`config.mk`:
```
export PLATFORM = asap7
export DESIGN_NAME = seg_display_sched
export DESIGN_NICKNAME = d
export VERILOG_FILES = /design/src/rtl/seg_pkg.sv /design/src/rtl/seg_scan_mux.sv /design/src/rtl/seg_display_sched.sv
export SDC_FILE = /design/constraint.sdc
export NUM_CORES = 1
export LEC_CHECK = 0
export BUFFER_PORTS_ARGS = -buffer_cell BUFx3_ASAP7_75t_R
export CORE_MARGIN = 1
export CORE_UTILIZATION = 49
export CORNER = TC
export DETAILED_ROUTE_END_ITERATION = 6
export GPL_TIMING_DRIVEN = 0
export HOLD_SLACK_MARGIN = 10.0
export PLACE_DENSITY = 0.66
export SLEW_MARGIN = 20
export SYNTH_ARGS = -nofsm -noshare
export SYNTH_HDL_FRONTEND = slang
export SYNTH_SLANG_ARGS = --single-unit
export TNS_END_PERCENT = 1
```
`constraint.sdc`:
```
# times in ps, capacitances in fF
create_clock -name clk_1mhz -period 910 [get_ports clk_1mhz]
set_input_delay 273 -clock clk_1mhz [delete_from_list [all_inputs] [get_ports clk_1mhz]]
set_output_delay 273 -clock clk_1mhz [all_outputs]
set_load 1 [all_outputs]
```
`src/rtl/seg_pkg.sv`:
```
// seg_pkg: shared state encoding, digit type and 7-segment codes for the display scheduler
package seg_pkg;

    typedef enum logic [1:0] {
        LAMP   = 2'd0,
        STATUS = 2'd1,
        FLASH  = 2'd2,
        OVER   = 2'd3
    } state_t;

    typedef logic [3:0] digit_t;

    localparam logic [7:0] SEG_0     = 8'hFC;
    localparam logic [7:0] SEG_1     = 8'h60;
    localparam logic [7:0] SEG_2     = 8'hDA;
    localparam logic [7:0] SEG_3     = 8'hF2;
    localparam logic [7:0] SEG_4     = 8'h66;
    localparam logic [7:0] SEG_5     = 8'hB6;
    localparam logic [7:0] SEG_6     = 8'hBE;
    localparam logic [7:0] SEG_7     = 8'hE0;
    localparam logic [7:0] SEG_8     = 8'hFE;
    localparam logic [7:0] SEG_9     = 8'hF6;
    localparam logic [7:0] SEG_BLANK = 8'h00;
    localparam logic [7:0] SEG_LAMP  = 8'hFF;

    function automatic logic [7:0] seg_encode(input digit_t d);
        return d == 4'd0 ? SEG_0 :
               d == 4'd1 ? SEG_1 :
               d == 4'd2 ? SEG_2 :
               d == 4'd3 ? SEG_3 :
               d == 4'd4 ? SEG_4 :
               d == 4'd5 ? SEG_5 :
               d == 4'd6 ? SEG_6 :
               d == 4'd7 ? SEG_7 :
               d == 4'd8 ? SEG_8 :
               d == 4'd9 ? SEG_9 : SEG_BLANK;
    endfunction

endpackage

```
`src/rtl/seg_scan_mux.sv`:
```
// seg_scan_mux: time-multiplexed digit scan with registered segment/digit-select outputs
module seg_scan_mux
    import seg_pkg::*;
#(
    parameter int REFRESH_DIV = 1000
) (
    input  logic           clk_1mhz,
    input  logic           rst_n,
    input  digit_t [7:0]   digits,
    input  logic   [7:0]   blank,
    input  logic           lamp,
    output logic   [7:0]   seg_out,
    output logic   [7:0]   array_out
);

    localparam int RW = REFRESH_DIV > 1 ? $clog2(REFRESH_DIV) : 1;

    logic [RW-1:0] ref_cnt;
    logic [2:0]    scan_idx;
    logic          wrap;

    assign wrap = ref_cnt == RW'(REFRESH_DIV - 1);

    always_ff @(posedge clk_1mhz or negedge rst_n) begin
        if (!rst_n) begin
            ref_cnt   <= '0;
            scan_idx  <= 3'd0;
            seg_out   <= SEG_BLANK;
            array_out <= 8'hFF;
        end else begin
            ref_cnt   <= wrap ? '0 : ref_cnt + 1'b1;
            scan_idx  <= scan_idx + 3'(wrap);
            seg_out   <= lamp ? SEG_LAMP : blank[scan_idx] ? SEG_BLANK : seg_encode(digits[scan_idx]);
            array_out <= ~(8'h01 << scan_idx);
        end
    end

endmodule

```
`src/rtl/seg_display_sched.sv`:
```
// seg_display_sched: picks lamp-test, status, hit-flash or blinking game-over content for the 8-digit display
module seg_display_sched
    import seg_pkg::*;
#(
    parameter int CLK_HZ      = 1_000_000,
    parameter int REFRESH_DIV = 1000,
    parameter int LAMP_MS     = 1000,
    parameter int FLASH_MS    = 500,
    parameter int BLINK_MS    = 250
) (
    input  logic        clk_1mhz,
    input  logic        rst_n,
    input  logic [1:0]  lives,
    input  logic [9:0]  score,
    input  logic [6:0]  time_left,
    input  logic        evt_req,
    input  logic [3:0]  evt_val,
    input  logic        game_over,
    output logic        busy,
    output logic [1:0]  mode,
    output logic [7:0]  seg_out,
    output logic [7:0]  array_out
);

    localparam int PRE = CLK_HZ / 1000;
    localparam int PW  = PRE > 1 ? $clog2(PRE) : 1;

    state_t        st, nxt;
    logic [PW-1:0] pre;
    logic [15:0]   ms, dur;
    logic          tick, done, latch, restart, phase;
    digit_t        evt_d, ev, hund, tens, ones, tt, to, lv;
    logic [9:0]    sc;
    logic [6:0]    tl;
    logic          hz, hz2;
    digit_t [7:0]  digits;
    logic   [7:0]  blank;

    assign tick = pre == PW'(PRE - 1);
    assign dur  = st == LAMP ? 16'(LAMP_MS) : st == FLASH ? 16'(FLASH_MS) : 16'(BLINK_MS);
    assign done = tick && ms == dur - 16'd1;

    // game_over outranks evt_req everywhere except LAMP, and evt_req outranks flash expiry
    assign nxt = st == LAMP ? (done ? (game_over ? OVER : STATUS) : LAMP)
               : game_over ? OVER
               : st == OVER ? STATUS
               : evt_req ? FLASH
               : st == FLASH && done ? STATUS : st;
    assign latch   = evt_req && !game_over && (st == STATUS || st == FLASH);
    assign restart = nxt != st || latch;

    assign sc   = score > 10'd999 ? 10'd999 : score;
    assign tl   = time_left > 7'd99 ? 7'd99 : time_left;
    assign ev   = evt_val > 4'd9 ? 4'd9 : evt_val;
    assign hund = 4'(sc / 10'd100);
    assign tens = 4'((sc / 10'd10) % 10'd10);
    assign ones = 4'(sc % 10'd10);
    assign tt   = 4'(tl / 7'd10);
    assign to   = 4'(tl % 7'd10);
    assign lv   = {2'b00, lives};
    assign hz   = hund == 4'd0;
    assign hz2  = hz && tens == 4'd0;

    assign digits = {lv, 4'd0, st == FLASH ? 4'd0 : hund, st == FLASH ? 4'd0 : tens,
                     st == FLASH ? evt_d : ones, 4'd0, tt, to};
    assign blank  = st == FLASH ? 8'b0111_0100
                  : st == OVER  ? {2'b01, phase | hz, phase | hz2, phase, 3'b111}
                  : {2'b01, hz, hz2, 4'b0100};

    assign busy = st == LAMP || st == FLASH;
    assign mode = st;

    always_ff @(posedge clk_1mhz or negedge rst_n) begin
        if (!rst_n) begin
            st    <= LAMP;
            pre   <= '0;
            ms    <= 16'd0;
            phase <= 1'b0;
            evt_d <= 4'd0;
        end else begin
            st    <= nxt;
            pre   <= restart || tick ? '0 : pre + 1'b1;
            ms    <= restart || done ? 16'd0 : ms + 16'(tick);
            phase <= restart ? 1'b0 : st == OVER && done ? ~phase : phase;
            evt_d <= latch ? ev : evt_d;
        end
    end

    seg_scan_mux #(.REFRESH_DIV(REFRESH_DIV)) u_scan (
        .clk_1mhz  (clk_1mhz),
        .rst_n     (rst_n),
        .digits    (digits),
        .blank     (blank),
        .lamp      (st == LAMP),
        .seg_out   (seg_out),
        .array_out (array_out)
    );

endmodule

```
# Word level (Yosys, flattened, before mapping)
# Cells that the tools add are included.
word_totals:
  ff_bits: 62
  latch_bits: 0
  ramBits: 0
  romBits: 0
  inputBits: 27
  output_inout_bits: 19
  wordCells: 100
  memories: 0
classes:
  n_addsub: 5
  n_mul: 0
  n_div: 6
  magnitude_cmp: 4
  eq_ne: 16
  n_shift: 1
  n_mux: 38
  bitwise_logic: 4
  n_reduce_logical: 17
op_table:
  columns: ["op", "count"]
  rows:
  - ["two-way mux 8 bit", 12]
  - ["two-way mux 10 bit", 4]
  - ["adder 10 x 1 -> 10 bit (second input constant)", 2]
  - ["equality test 10 bit (second input constant)", 2]
  - ["modulo 10 x 4 -> 10 bit (second input constant)", 2]
  - ["two-way mux 4 bit", 5]
  - ["adder 16 x 1 -> 16 bit", 1]
  - ["equality test 16 bit", 1]
  - ["equality test 4 x 3 -> 1 bit (second input constant)", 4]
  - ["two-way mux 16 bit", 1]
  - ["two-way mux 2 bit", 7]
  - ["binary-select mux 4 bit (select 3 bit)", 1]
  - ["logical NOT 4 bit", 3]
  - ["two-way mux 6 bit", 2]
  - ["subtractor 10 x 1 -> 11 bit (second input constant)", 1]
  - ["divider 10 x 4 -> 10 bit (second input constant)", 1]
  - ["divider 10 x 7 -> 10 bit (second input constant)", 1]
  - ["> comparator 10 bit (second input constant)", 1]
  - ["two-way mux 9 bit", 1]
  - ["equality test 4 x 2 -> 1 bit (second input constant)", 2]
  - ["equality test 4 bit (second input constant)", 2]
  - ["NOT 8 bit", 1]
  - ["left shift 1 x 3 -> 8 bit (first input constant)", 1]
  - ["divider 7 x 4 -> 7 bit (second input constant)", 1]
  - ["other kinds (19)", 32]

# Longest topological paths before layout
# Gate-level depths: netlist of run 1.
depth:
  ltp_word: 20
  ltp_mapped: 19

# Cells and area by module
# A second synthesis of run 1 with hierarchy kept.
unflattened:
  hier_cells: 656
  hier_area_um2: 79.621
modules_own_cells:
  columns: ["module", "instances", "cells_per_inst", "area_per_inst_um2"]
  rows:
  - ["seg_display_sched", 1, 471, 54.238]
  - ["seg_scan_mux", 1, 185, 25.384]

# Worst setup path before layout of run 1
# No wires, ideal clock.
synth_path:
  path_type: "in2reg"
  startpoint: "input port score[8]"
  endpoint: "register u_scan.seg_out[1]"
  setup_ps: 21.9
  t_arrival_ps: 733.7
  t_required_ps: 888.1
  setup_slack_ps: 154.3
  path_stages: 18
  n_path_buf: 4
  cell_sequence: "BUFx6f > INVx2 > BUFx4f > OR3x1 > AO33x2 > OR2x2 > BUFx6f > OA211x2 > OA33x2 > AO21x1 > AOI211x1 > XNOR2x2 > NAND2x1 > AO221x1 > BUFx6f > OR2x2 > AND2x4 > AO32x1"
synth_via:
  elab_chain_cells: 20
  elab_cells_between_ends: 42
  classes_between: "4 x div; 1 x order compare; 9 x eq/ne; 22 x mux; 2 x bitwise; 4 x reduce/logical"
synth_lines:
  columns: ["element", "line_no", "rtl"]
  rows:
  - ["start: declaration", "seg_display_sched.sv:14", "input logic [9:0] score,"]
  - ["> comparator 10 bit", "seg_display_sched.sv:52", "assign sc = score > 10'd999 ? 10'd999 : score;"]
  - ["two-way mux 10 bit (*)", "seg_display_sched.sv:52", null]
  - ["divider 10 x 4 -> 10 bit", "seg_display_sched.sv:56", "assign tens = 4'((sc / 10'd10) % 10'd10);"]
  - ["modulo 10 x 4 -> 10 bit", "seg_display_sched.sv:56", null]
  - ["two-way mux 4 bit", "seg_display_sched.sv:64", "assign digits = {lv, 4'd0, st == FLASH ? 4'd0 : hund, st == FLASH ? 4'd0 : tens,"]
  - ["binary-select mux 4 bit (select 3 bit)", "seg_scan_mux.sv:33", "seg_out <= lamp ? SEG_LAMP : blank[scan_idx] ? SEG_BLANK : seg_encode(digits[scan_idx]);"]
  - ["two-way mux 4 bit (implied by the code)", "seg_scan_mux.sv:33", null]
  - ["equality test 4 bit", "seg_pkg.sv:36", "d == 4'd9 ? SEG_9 : SEG_BLANK;"]
  - ["[... 3 more ...]", null, null]
  - ["two-way mux 8 bit", "seg_pkg.sv:33", "d == 4'd6 ? SEG_6 :"]
  - ["two-way mux 8 bit", "seg_pkg.sv:32", "d == 4'd5 ? SEG_5 :"]
  - ["two-way mux 8 bit", "seg_pkg.sv:31", "d == 4'd4 ? SEG_4 :"]
  - ["two-way mux 8 bit", "seg_pkg.sv:30", "d == 4'd3 ? SEG_3 :"]
  - ["two-way mux 8 bit", "seg_pkg.sv:29", "d == 4'd2 ? SEG_2 :"]
  - ["two-way mux 8 bit", "seg_pkg.sv:28", "d == 4'd1 ? SEG_1 :"]
  - ["two-way mux 8 bit", "seg_pkg.sv:27", "return d == 4'd0 ? SEG_0 :"]
  - ["two-way mux 8 bit (*) (2 in series)", "seg_scan_mux.sv:33", null]
  - ["end signal: assignment", "seg_scan_mux.sv:33", null]
  - ["end: declaration", "seg_scan_mux.sv:12", "output logic [7:0] seg_out,"]
# Every way passes the cells marked *; elsewhere a longest branch is shown, timed or not. The select of a mux whose other input is x is not followed.
# A chain may end at the register's enable or synchronous reset.

# Worst setup path in the final report of run 1
layout_path:
  startpoint: "input port score[7]"
  endpoint: "register u_scan.seg_out[1]"
# The elaborated chain is that of the path after synthesis.

==> results of run 1 <==
==> report_power, final <==
part	internal [W]	switching (W)
Clock	0.0000368	0.0000285
Combinational	0.0000352	0.0000409
Sequential	0.0000533	0
Total	0.000125	0.0000694
==> layer usage <==
| metal | vias up | share of wire, % | global-route usage [%] |
|---|---|---|---|
| M1 | 2445 | - | - |
| M2 | 3459 | 39 | 19.2 |
| M3 | 255 | 53 | 18.6 |
| M4 | 32 | 6.1 | 1.43 |
| M5 | 0 | 2.2 | 2.26 |
| M6 | 0 | 0 | 0 |
| M7 | - | 0 | 0 |
==> flip-flops by register name, summed over array words and instances (netlist names) <==
register          cells
ms                   16
pre                  10
u_scan.ref_cnt       10
u_scan.array_out      8
u_scan.seg_out        8
evt_d                 4
u_scan.scan_idx       3
mode                  2
phase                 1
==> layout make-up <==
type	instances	area (sq um)
multi-input cells	490	51.7
flip-flops and latches	62	23.5
repair buffers	40	3.50
fillers	922	70.3
well taps	94	2.74
tie cells	62	2.71
plain buffers	40	3.78
clock inverters	2	0.146
clock buffers	14	1.79
inverters	50	2.20
==> critical path, cell delays in order <==
cell and delay [ps]:
BUFx3 13, BUFx2 33, AND5x2 52, OR2x2 26, BUFx3 27, NAND2x1 19, OA211x2 52, OA33x2 39
AO21x1 25, AOI211x1 27, XNOR2x2 43, NAND2x1 15, AO221x1 37, BUFx6f 22, OR2x2 21, AND2x4 19
AO32x1 24
==> kinds of logic after synthesis <==
kind of cell    count (synthesis)  share of synthesized area [%]
xor+xnor                       24                           4.79
compound gates                193                           27.3
simple gates                  271                           31.3
other cells                     1                         0.0539
flops                          62                           28.9
buf+inv                        90                           7.36
fa+ha+maj                       2                          0.323
==> cells in the mapped netlist, types with 4 or more instances <==
library cell / count / area, sq um
OR3x1: 46 / 4.02
DFFASRHQNx1: 62 / 23.5
AO31x2: 4 / 0.933
XOR2x2: 9 / 1.44
NAND2x1: 55 / 4.81
OAI21x1: 26 / 3.03
AOI21x1: 9 / 1.05
BUFx6f: 8 / 1.17
AND2x2: 32 / 2.80
OA211x2: 22 / 2.57
OA31x2: 4 / 0.875
NOR2x1: 23 / 2.01
OA21x2: 41 / 4.18
AO21x1: 57 / 4.99
OR2x2: 25 / 2.19
BUFx2: 27 / 1.97
AND3x1: 44 / 3.85
AO221x1: 5 / 0.729
XNOR2x2: 12 / 1.92
AND4x1: 17 / 1.74
OR4x1: 12 / 1.22
AO32x1: 6 / 0.700
NOR3x1: 4 / 0.642
INVx1: 49 / 2.14
==> stage by stage <==
step / area, sq um / hold WS (ps)
final: 92.1 / 57.7
after global routing: 92.1 / 59.1
after CTS: 92.1 / 57.8
after detailed placement: 90.1 / 57.3
after global placement: 90.1 / 57.0
after floorplan: 83.9 / 53.8
==> worst paths after layout <==
path	endpoint	start	cells past startpoint	slack [ps]
setup / recovery	u_scan.seg_out[1]	score[7]	17	179
hold / removal	evt_d[2]	evt_d[2]	1	58
setup reg to reg	ms[15]	pre[0]	13	320
hold reg to reg	evt_d[2]	evt_d[2]	1	58
max in group asynchronous	u_scan.array_out[7]	rst_n	1	583
min in group asynchronous	u_scan.ref_cnt[4]	rst_n	1	235
==> cells in the final DEF (no fill, tap or decap), types with 9 or more instances in the layout <==
| cell | synthesis | final |
|---|---|---|
| BUFx3 | 3 | 43 |
| NOR2x1 | 23 | 23 |
| OR3x1 | 46 | 46 |
| OA21x2 | 41 | 41 |
| INVx1 | 49 | 49 |
| OAI21x1 | 26 | 26 |
| AO21x1 | 57 | 57 |
| OA211x2 | 22 | 22 |
| OR2x2 | 25 | 25 |
| DFFASRHQNx1 | 62 | 62 |
| BUFx2 | 27 | 27 |
| AND3x1 | 44 | 44 |
| XOR2x2 | 9 | 9 |
| AOI21x1 | 9 | 9 |
| TIEHIx1 | 1 | 62 |
| AND4x1 | 17 | 17 |
| AND2x2 | 32 | 32 |
| XNOR2x2 | 12 | 12 |
| BUFx4 | 0 | 9 |
| OR4x1 | 12 | 12 |
| NAND2x1 | 55 | 55 |
==> results_dict.tcl, run 1 <==
set metrics [dict create \
    outcome "finished clean" \
    utilization_pct 56.7 \
    cp.required_ps 950 \
    htreeDepth 3 \
    fin_skew_ps 4.31 \
    synth.cell_area_sq_um 81.2 \
    final_cells 854 \
    core-area_sq_um 162 \
    cts.sinks 62 \
    dr_wl_m3_um 829 \
    post-cts-setup-buffers 0 \
    cts_tree "built" \
    dp_hpwl_um 1220 \
    ctsLongestPathBuffers 2 \
    grt_pass1_wl_um 2600 \
    dr.pass1.iters 3 \
    drt_iter0_drc 200 \
    worst_slack_ps 179 \
    cts_resized 0 \
    grt_usage_pct 8.61 \
    crit_type "primary input to register" \
    num_rows 47 \
    die_y_um 14.9 \
    ctsHoldBuffers 0 \
    first_global_vias 5682 \
    clk_pin_slew_ps 21 \
    via_per_inst 7.25 \
    port_buffers 40 \
    place_inst 838 \
    relSlewSlack_pct 31.6 \
    grt_max_degree 63 \
    tightest_slew_ps 219 \
    synth_warnings 1 \
    startpoint_type "primary input" \
    postSynthCellCount 643 \
    synth_ff_type "DFFASRHQNx1" \
    antenna_cells 0 \
    fmax_ghz 1.37 \
    syn_to_final_growth_pct 13.4 \
    hold_violations 0 \
    nNetsFinal 782 \
    ir_worst_vdd_v 0.000590 \
    ant_nets 0 \
    period_share_pct 80.4 \
    crit_path_end_kind "register" \
    synth-async-reset-ratio_pct 100 \
    die_w_um 14.9 \
    p_leak_nw 74.6 \
    wl_per_cell_um 1.84 \
    hold_class "register to register" \
    cts_inserted_buffers 9 \
    setup_viol 0 \
    drt-m2-wl_um 610 \
    insertion_delay_ps 61 \
    synth-seq-cells 62 \
    gp_congestion 0.547 \
    vias 6191 \
    seq_area_frac_synth_pct 28.9 \
    tns_ps 0 \
    layout-drive-gt1-share_pct 34.9 \
    wl_m4_um 95 \
    synth_area_per_cell_sq_um 0.126 \
    rsz0062_at_grt "false" \
    finalWirelength_um 1570 \
    critPathArrivalTime_ps 772 \
    cp_max_fo 10 \
    start_util_pct 50.0 \
    drc 0 \
    period_minus_slack_ps 731 \
    cts-root-buf "BUFx4" \
    io_pins 46 \
    fin_total_pwr_w 0.000195 \
    fp.dieArea_sq_um 221 \
    maxCapViolCount 0 \
    power_density_nw_per_um2 2120 \
    place_ws_ps 116 \
    slew_viol_final 0 \
    yosysUniqueCellTypes 51 \
    gr-total-overflow 0 \
]
Note: power is estimated with default switching activity, not from simulation.
==> run 2: changes to the inputs <==
Settings changed: PLACE_DENSITY 0.66 to 0.69.
Clock period 910 ps to 660 ps, I/O delays scaled along.
==> results_dict.tcl, run 2 (same netlist as run 1, synthesis figures left out) <==
set metrics [dict create \
    crit_path_end_kind "register" \
    period_minus_slack_ps 650 \
    period_share_pct 98.5 \
    die_w_um 14.9 \
    fin_total_pwr_w 0.000266 \
    relSlewSlack_pct 36.9 \
    drt_iter0_drc 203 \
    clk_pin_slew_ps 23 \
    dr.pass1.iters 4 \
    wl_m4_um 96 \
    wl_per_cell_um 1.79 \
    path_delay_family "compound AO/OA/AOI/OAI gates" \
    reg2reg_from "pre[0]" \
    largest_register_ffs 16 \
    cp_slowest_cell "OA211x2" \
    final_cells 859 \
    dp_hpwl_um 1210 \
    drt-m2-wl_um 588 \
    cp_num_buf_inv 4 \
    layout-drive-gt1-share_pct 35.3 \
    num_rows 47 \
    outcome "finished clean" \
    rsz0062_at_grt "false" \
    critPathLaunch "score[7]" \
    utilization_pct 57.1 \
    cts.sinks 62 \
    drc 0 \
    multi_input_area_sq_um 51.8 \
    via_per_inst 7.23 \
    maxCapViolCount 0 \
    place_inst 838 \
    fp.dieArea_sq_um 221 \
    cp.required_ps 700 \
    core-area_sq_um 162 \
    cts-root-buf "BUFx4" \
    port_buffers 40 \
    ctsLongestPathBuffers 2 \
    tns_ps 0 \
    fin_skew_ps 5.20 \
    vias 6209 \
    ant_nets 0 \
    setup_viol 0 \
    crit_type "primary input to register" \
    p_leak_nw 75.7 \
    startpoint_type "primary input" \
    num-fill-cells 882 \
    slew_viol_final 0 \
    hold_class "register to register" \
    grt_max_degree 63 \
    cp_max_fo 10 \
    gp_congestion 0.559 \
    gr-total-overflow 0 \
    layout_common_cells "DFFASRHQNx1 (62), TIEHIx1 (62), AO21x1 (57), NAND2x1 (55), INVx1 (49)" \
    power_density_nw_per_um2 2870 \
    first_global_vias 5597 \
    die_y_um 14.9 \
    ir_worst_vdd_v 0.00101 \
    hold_violations 0 \
    max_stage_delay_ps 47 \
    grt_usage_pct 8.39 \
    holdWs_ps 58.1 \
    min_from "evt_d[2]" \
    reg.largest.list "ms x16, pre x10, u_scan.ref_cnt x10" \
    finalWirelength_um 1540 \
    syn_to_final_growth_pct 14.2 \
    insertion_delay_ps 62 \
    nNetsFinal 787 \
    fmax_ghz 1.54 \
    area.sequential_sq_um 23.5 \
    antenna_cells 0 \
    grt_pass1_wl_um 2550 \
    dr_wl_m3_um 814 \
    io_pins 46 \
    critPathArrivalTime_ps 690 \
    cts_tree "built" \
    start_util_pct 50.0 \
    tightest_slew_ps 202 \
    crit_chain "BUFx3 > BUFx2 > OR3x1 > AO33x2 > OR2x2 > BUFx6f > OA211x2 > OA33x2 > AO21x1 > AOI211x1 > XNOR2x2 > NAND2x1 > AO221x1 > BUFx6f > OR2x2 > AND2x4 > AO32x1" \
    regMostFlops "ms" \
    cts_inserted_buffers 9 \
    htreeDepth 3 \
]
==> run 2: cell type report <==
type	count	area share, %
Tie cell	62	2.92
Tap cell	94	2.96
Timing Repair Buffer	45	4.37
Inverter	50	2.41
Clock buffer	12	1.62
Clock inverter	4	0.346
Buffer	40	4.23
Multi-Input combinational cell	490	55.8
Sequential cell	62	25.3
==> run 2: layer usage <==
metal,share of wire (%),vias to the layer above,GRT usage (%)
M6,0,0,0
M1,-,2455,-
M5,2.3,0,2.24
M4,6.3,36,1.08
M2,38,3422,19.0
M7,0,-,0
M3,53,296,18.1
==> run 2: final timing paths <==
path                                  endpoint  slack, ps  cells after the start
setup / recovery             u_scan.seg_out[1]         10                     17
hold / removal                        evt_d[2]         58                      1
setup reg to reg                        ms[15]         75                     13
hold reg to reg                       evt_d[2]         58                      1
max in group asynchronous  u_scan.array_out[3]        415                      1
min in group asynchronous    u_scan.ref_cnt[6]        164                      1
==> run 2: where the power goes <==
group | internal (W) | total, W | switching, W
Clock | 0.0000447 | 0.0000862 | 0.0000415
Sequential | 0.0000734 | 0.0000734 | 0
Combinational | 0.0000501 | 0.000106 | 0.0000563
Total | 0.000168 | 0.000266 | 0.0000978
==> run 2: through the flow <==
stage          instance area (sq um)  worst slack, ps
3_5_place_dp                    90.4            -57.0
2_1_floorplan                   84.1            -13.3
5_1_grt                         92.7           0.0934
3_3_place_gp                    90.4            -54.0
4_1_cts                         92.2             8.20
6_report                        92.7             10.0
==> run 2: repair_timing <==
item / 4_1_cts / 5_1_grt
setup buffers: 0 / 5
hold buffers: 0 / 0
setup endpoints to repair: 0 / 4
resized for setup: 0 / 0
==> run 3: changes to the inputs <==
Settings changed: PLACE_DENSITY 0.69 to 0.76.
==> results_dict.tcl, run 3 (same netlist as run 1, synthesis figures left out) <==
set metrics [dict create \
    fp.dieArea_sq_um 221 \
    crit_chain "BUFx3 > BUFx6f > OR3x1 > OA31x2 > AO22x2 > BUFx6f > OA211x2 > AO21x1 > AOI22x1 > NAND2x2 > OA211x2 > OR4x1 > AOI21x1 > OA31x2 > OR2x2 > AND2x4 > AO32x1" \
    largest_register_ffs 16 \
    finalWirelength_um 1530 \
    crit_path_end_kind "register" \
    cts_resized 0 \
    relSlewSlack_pct 32.2 \
    start_util_pct 50.0 \
    ctsLongestPathBuffers 2 \
    tightest_slew_ps 217 \
    num_rows 47 \
    drc 0 \
    grt_max_degree 63 \
    reg2reg_depth 13 \
    grt_usage_pct 8.39 \
    final_cells 855 \
    gr-total-overflow 0 \
    dr.pass1.iters 5 \
    rsz0062_at_grt "false" \
    tns_ps 0 \
    cts-root-buf "BUFx4" \
    crit_type "primary input to register" \
    layout-drive-gt1-share_pct 35.0 \
    power_density_nw_per_um2 2850 \
    layout_common_cells "DFFASRHQNx1 (62), TIEHIx1 (62), AO21x1 (57), NAND2x1 (55), INVx1 (49)" \
    setup_viol 0 \
    core-area_sq_um 162 \
    port_buffers 40 \
    path_delay_family "compound AO/OA/AOI/OAI gates" \
    cp_num_buf_inv 3 \
    regMostFlops "ms" \
    max_stage_delay_ps 45 \
    cp_max_fo 10 \
    worstHoldEndpoint "u_scan.ref_cnt[0]" \
    outcome "finished clean" \
    dp_hpwl_um 1200 \
    cp.required_ps 701 \
    period_share_pct 98.9 \
    wl_m4_um 125 \
    reg2reg_to "ms[15]" \
    drt_iter0_drc 142 \
    period_minus_slack_ps 653 \
    num-fill-cells 874 \
    cp_slowest_cell "OA211x2" \
    dr_wl_m3_um 799 \
    vias 6214 \
    slew_viol_final 0 \
    maxCapViolCount 0 \
    clk_pin_slew_ps 20 \
    wl_per_cell_um 1.79 \
    place_inst 838 \
    fin_skew_ps 4.21 \
    fmax_ghz 1.53 \
    worst-r2r-setup-slack_ps 74 \
    insertion_delay_ps 61 \
    hold_violations 0 \
    utilization_pct 56.8 \
    p_leak_nw 74.9 \
    nNetsFinal 783 \
    hold_class "register to register" \
    die_y_um 14.9 \
    startpoint_type "primary input" \
    grt_pass1_wl_um 2570 \
    ant_nets 0 \
    final_area_sq_um 92.2 \
    drt-m2-wl_um 577 \
    reg.largest.list "ms x16, pre x10, u_scan.ref_cnt x10" \
    antenna_cells 0 \
    via_per_inst 7.27 \
    syn_to_final_growth_pct 13.6 \
    cts_tree "built" \
    cts_inserted_buffers 9 \
    die_w_um 14.9 \
    min_from "u_scan.ref_cnt[0]" \
    dpl_cell_area_sq_um 90.4 \
    ir_worst_vdd_v 0.000888 \
    io_pins 46 \
    first_global_vias 5721 \
    reg2reg_from "pre[0]" \
    critPathArrivalTime_ps 693 \
    gp_congestion 0.543 \
    htreeDepth 3 \
    whs_path_depth 0 \
    cts.sinks 62 \
]
run 3: final cells by class:
| type | count | area [sq um] | share of cell area (%) |
|---|---|---|---|
| Multi-Input combinational cell | 490 | 51.8 | 56.1 |
| Sequential cell | 62 | 23.5 | 25.5 |
| Buffer | 40 | 3.92 | 4.25 |
| Inverter | 50 | 2.23 | 2.42 |
| Clock buffer | 14 | 1.65 | 1.79 |
| Tap cell | 94 | 2.74 | 2.97 |
| Timing Repair Buffer | 41 | 3.59 | 3.89 |
| Clock inverter | 2 | 0.146 | 0.158 |
| Tie cell | 62 | 2.71 | 2.94 |
run 3: worst max-delay path by stage:
| stage | startpoint | endpoint | depth (start not counted) |
|---|---|---|---|
| floorplan | score[8] | u_scan.seg_out[1] | 18 |
| global placement | score[9] | u_scan.seg_out[4] | 17 |
| detailed placement | score[9] | u_scan.seg_out[4] | 17 |
| CTS | score[9] | u_scan.seg_out[2] | 17 |
| global route | score[9] | u_scan.seg_out[4] | 17 |
| finish | score[9] | u_scan.seg_out[1] | 17 |
run 3: report_power, final:
group          total (W)  leakage (nW)  switching (W)  internal, W
combinational   0.000105          62.3      0.0000560    0.0000491
sequential     0.0000735          10.4              0    0.0000735
clock          0.0000845          2.22      0.0000383    0.0000462
total           0.000263          74.9      0.0000943     0.000169
run 3: metrics by stage:
step / hold slack, ps / setup slack, ps / total power (W)
4_1_cts: 60.3 / 9.09 / 0.000264
2_1_floorplan: 53.8 / -13.3 / 0.000166
5_1_grt: 61.9 / 0.533 / 0.000273
3_3_place_gp: 56.6 / -52.2 / 0.000179
3_5_place_dp: 57.3 / -55.1 / 0.000180
6_report: 60.6 / 7.39 / 0.000263
run 3: worst reg2reg max path: cells and delay by family, from the launching register on:
| family | cells | stage delay [ps] |
|---|---|---|
| DFF | 1 | 74 |
| and+or+nand+nor | 12 | 463 |
| xor gates and xnor gates | 1 | 33 |
run 3: per-layer routing:
metal	up-vias	track usage (%)	share of wire (%)
M7	-	0	0
M3	347	17.5	52
M2	3391	19.6	38
M4	30	1.36	8.1
M1	2446	-	-
M5	0	2.13	2.1
M6	0	0	0
run 3: what timing repair did:
action                     in CTS  in global routing
setup endpoints to repair       0                  3
hold buffers                    0                  0
setup buffers                   0                  1
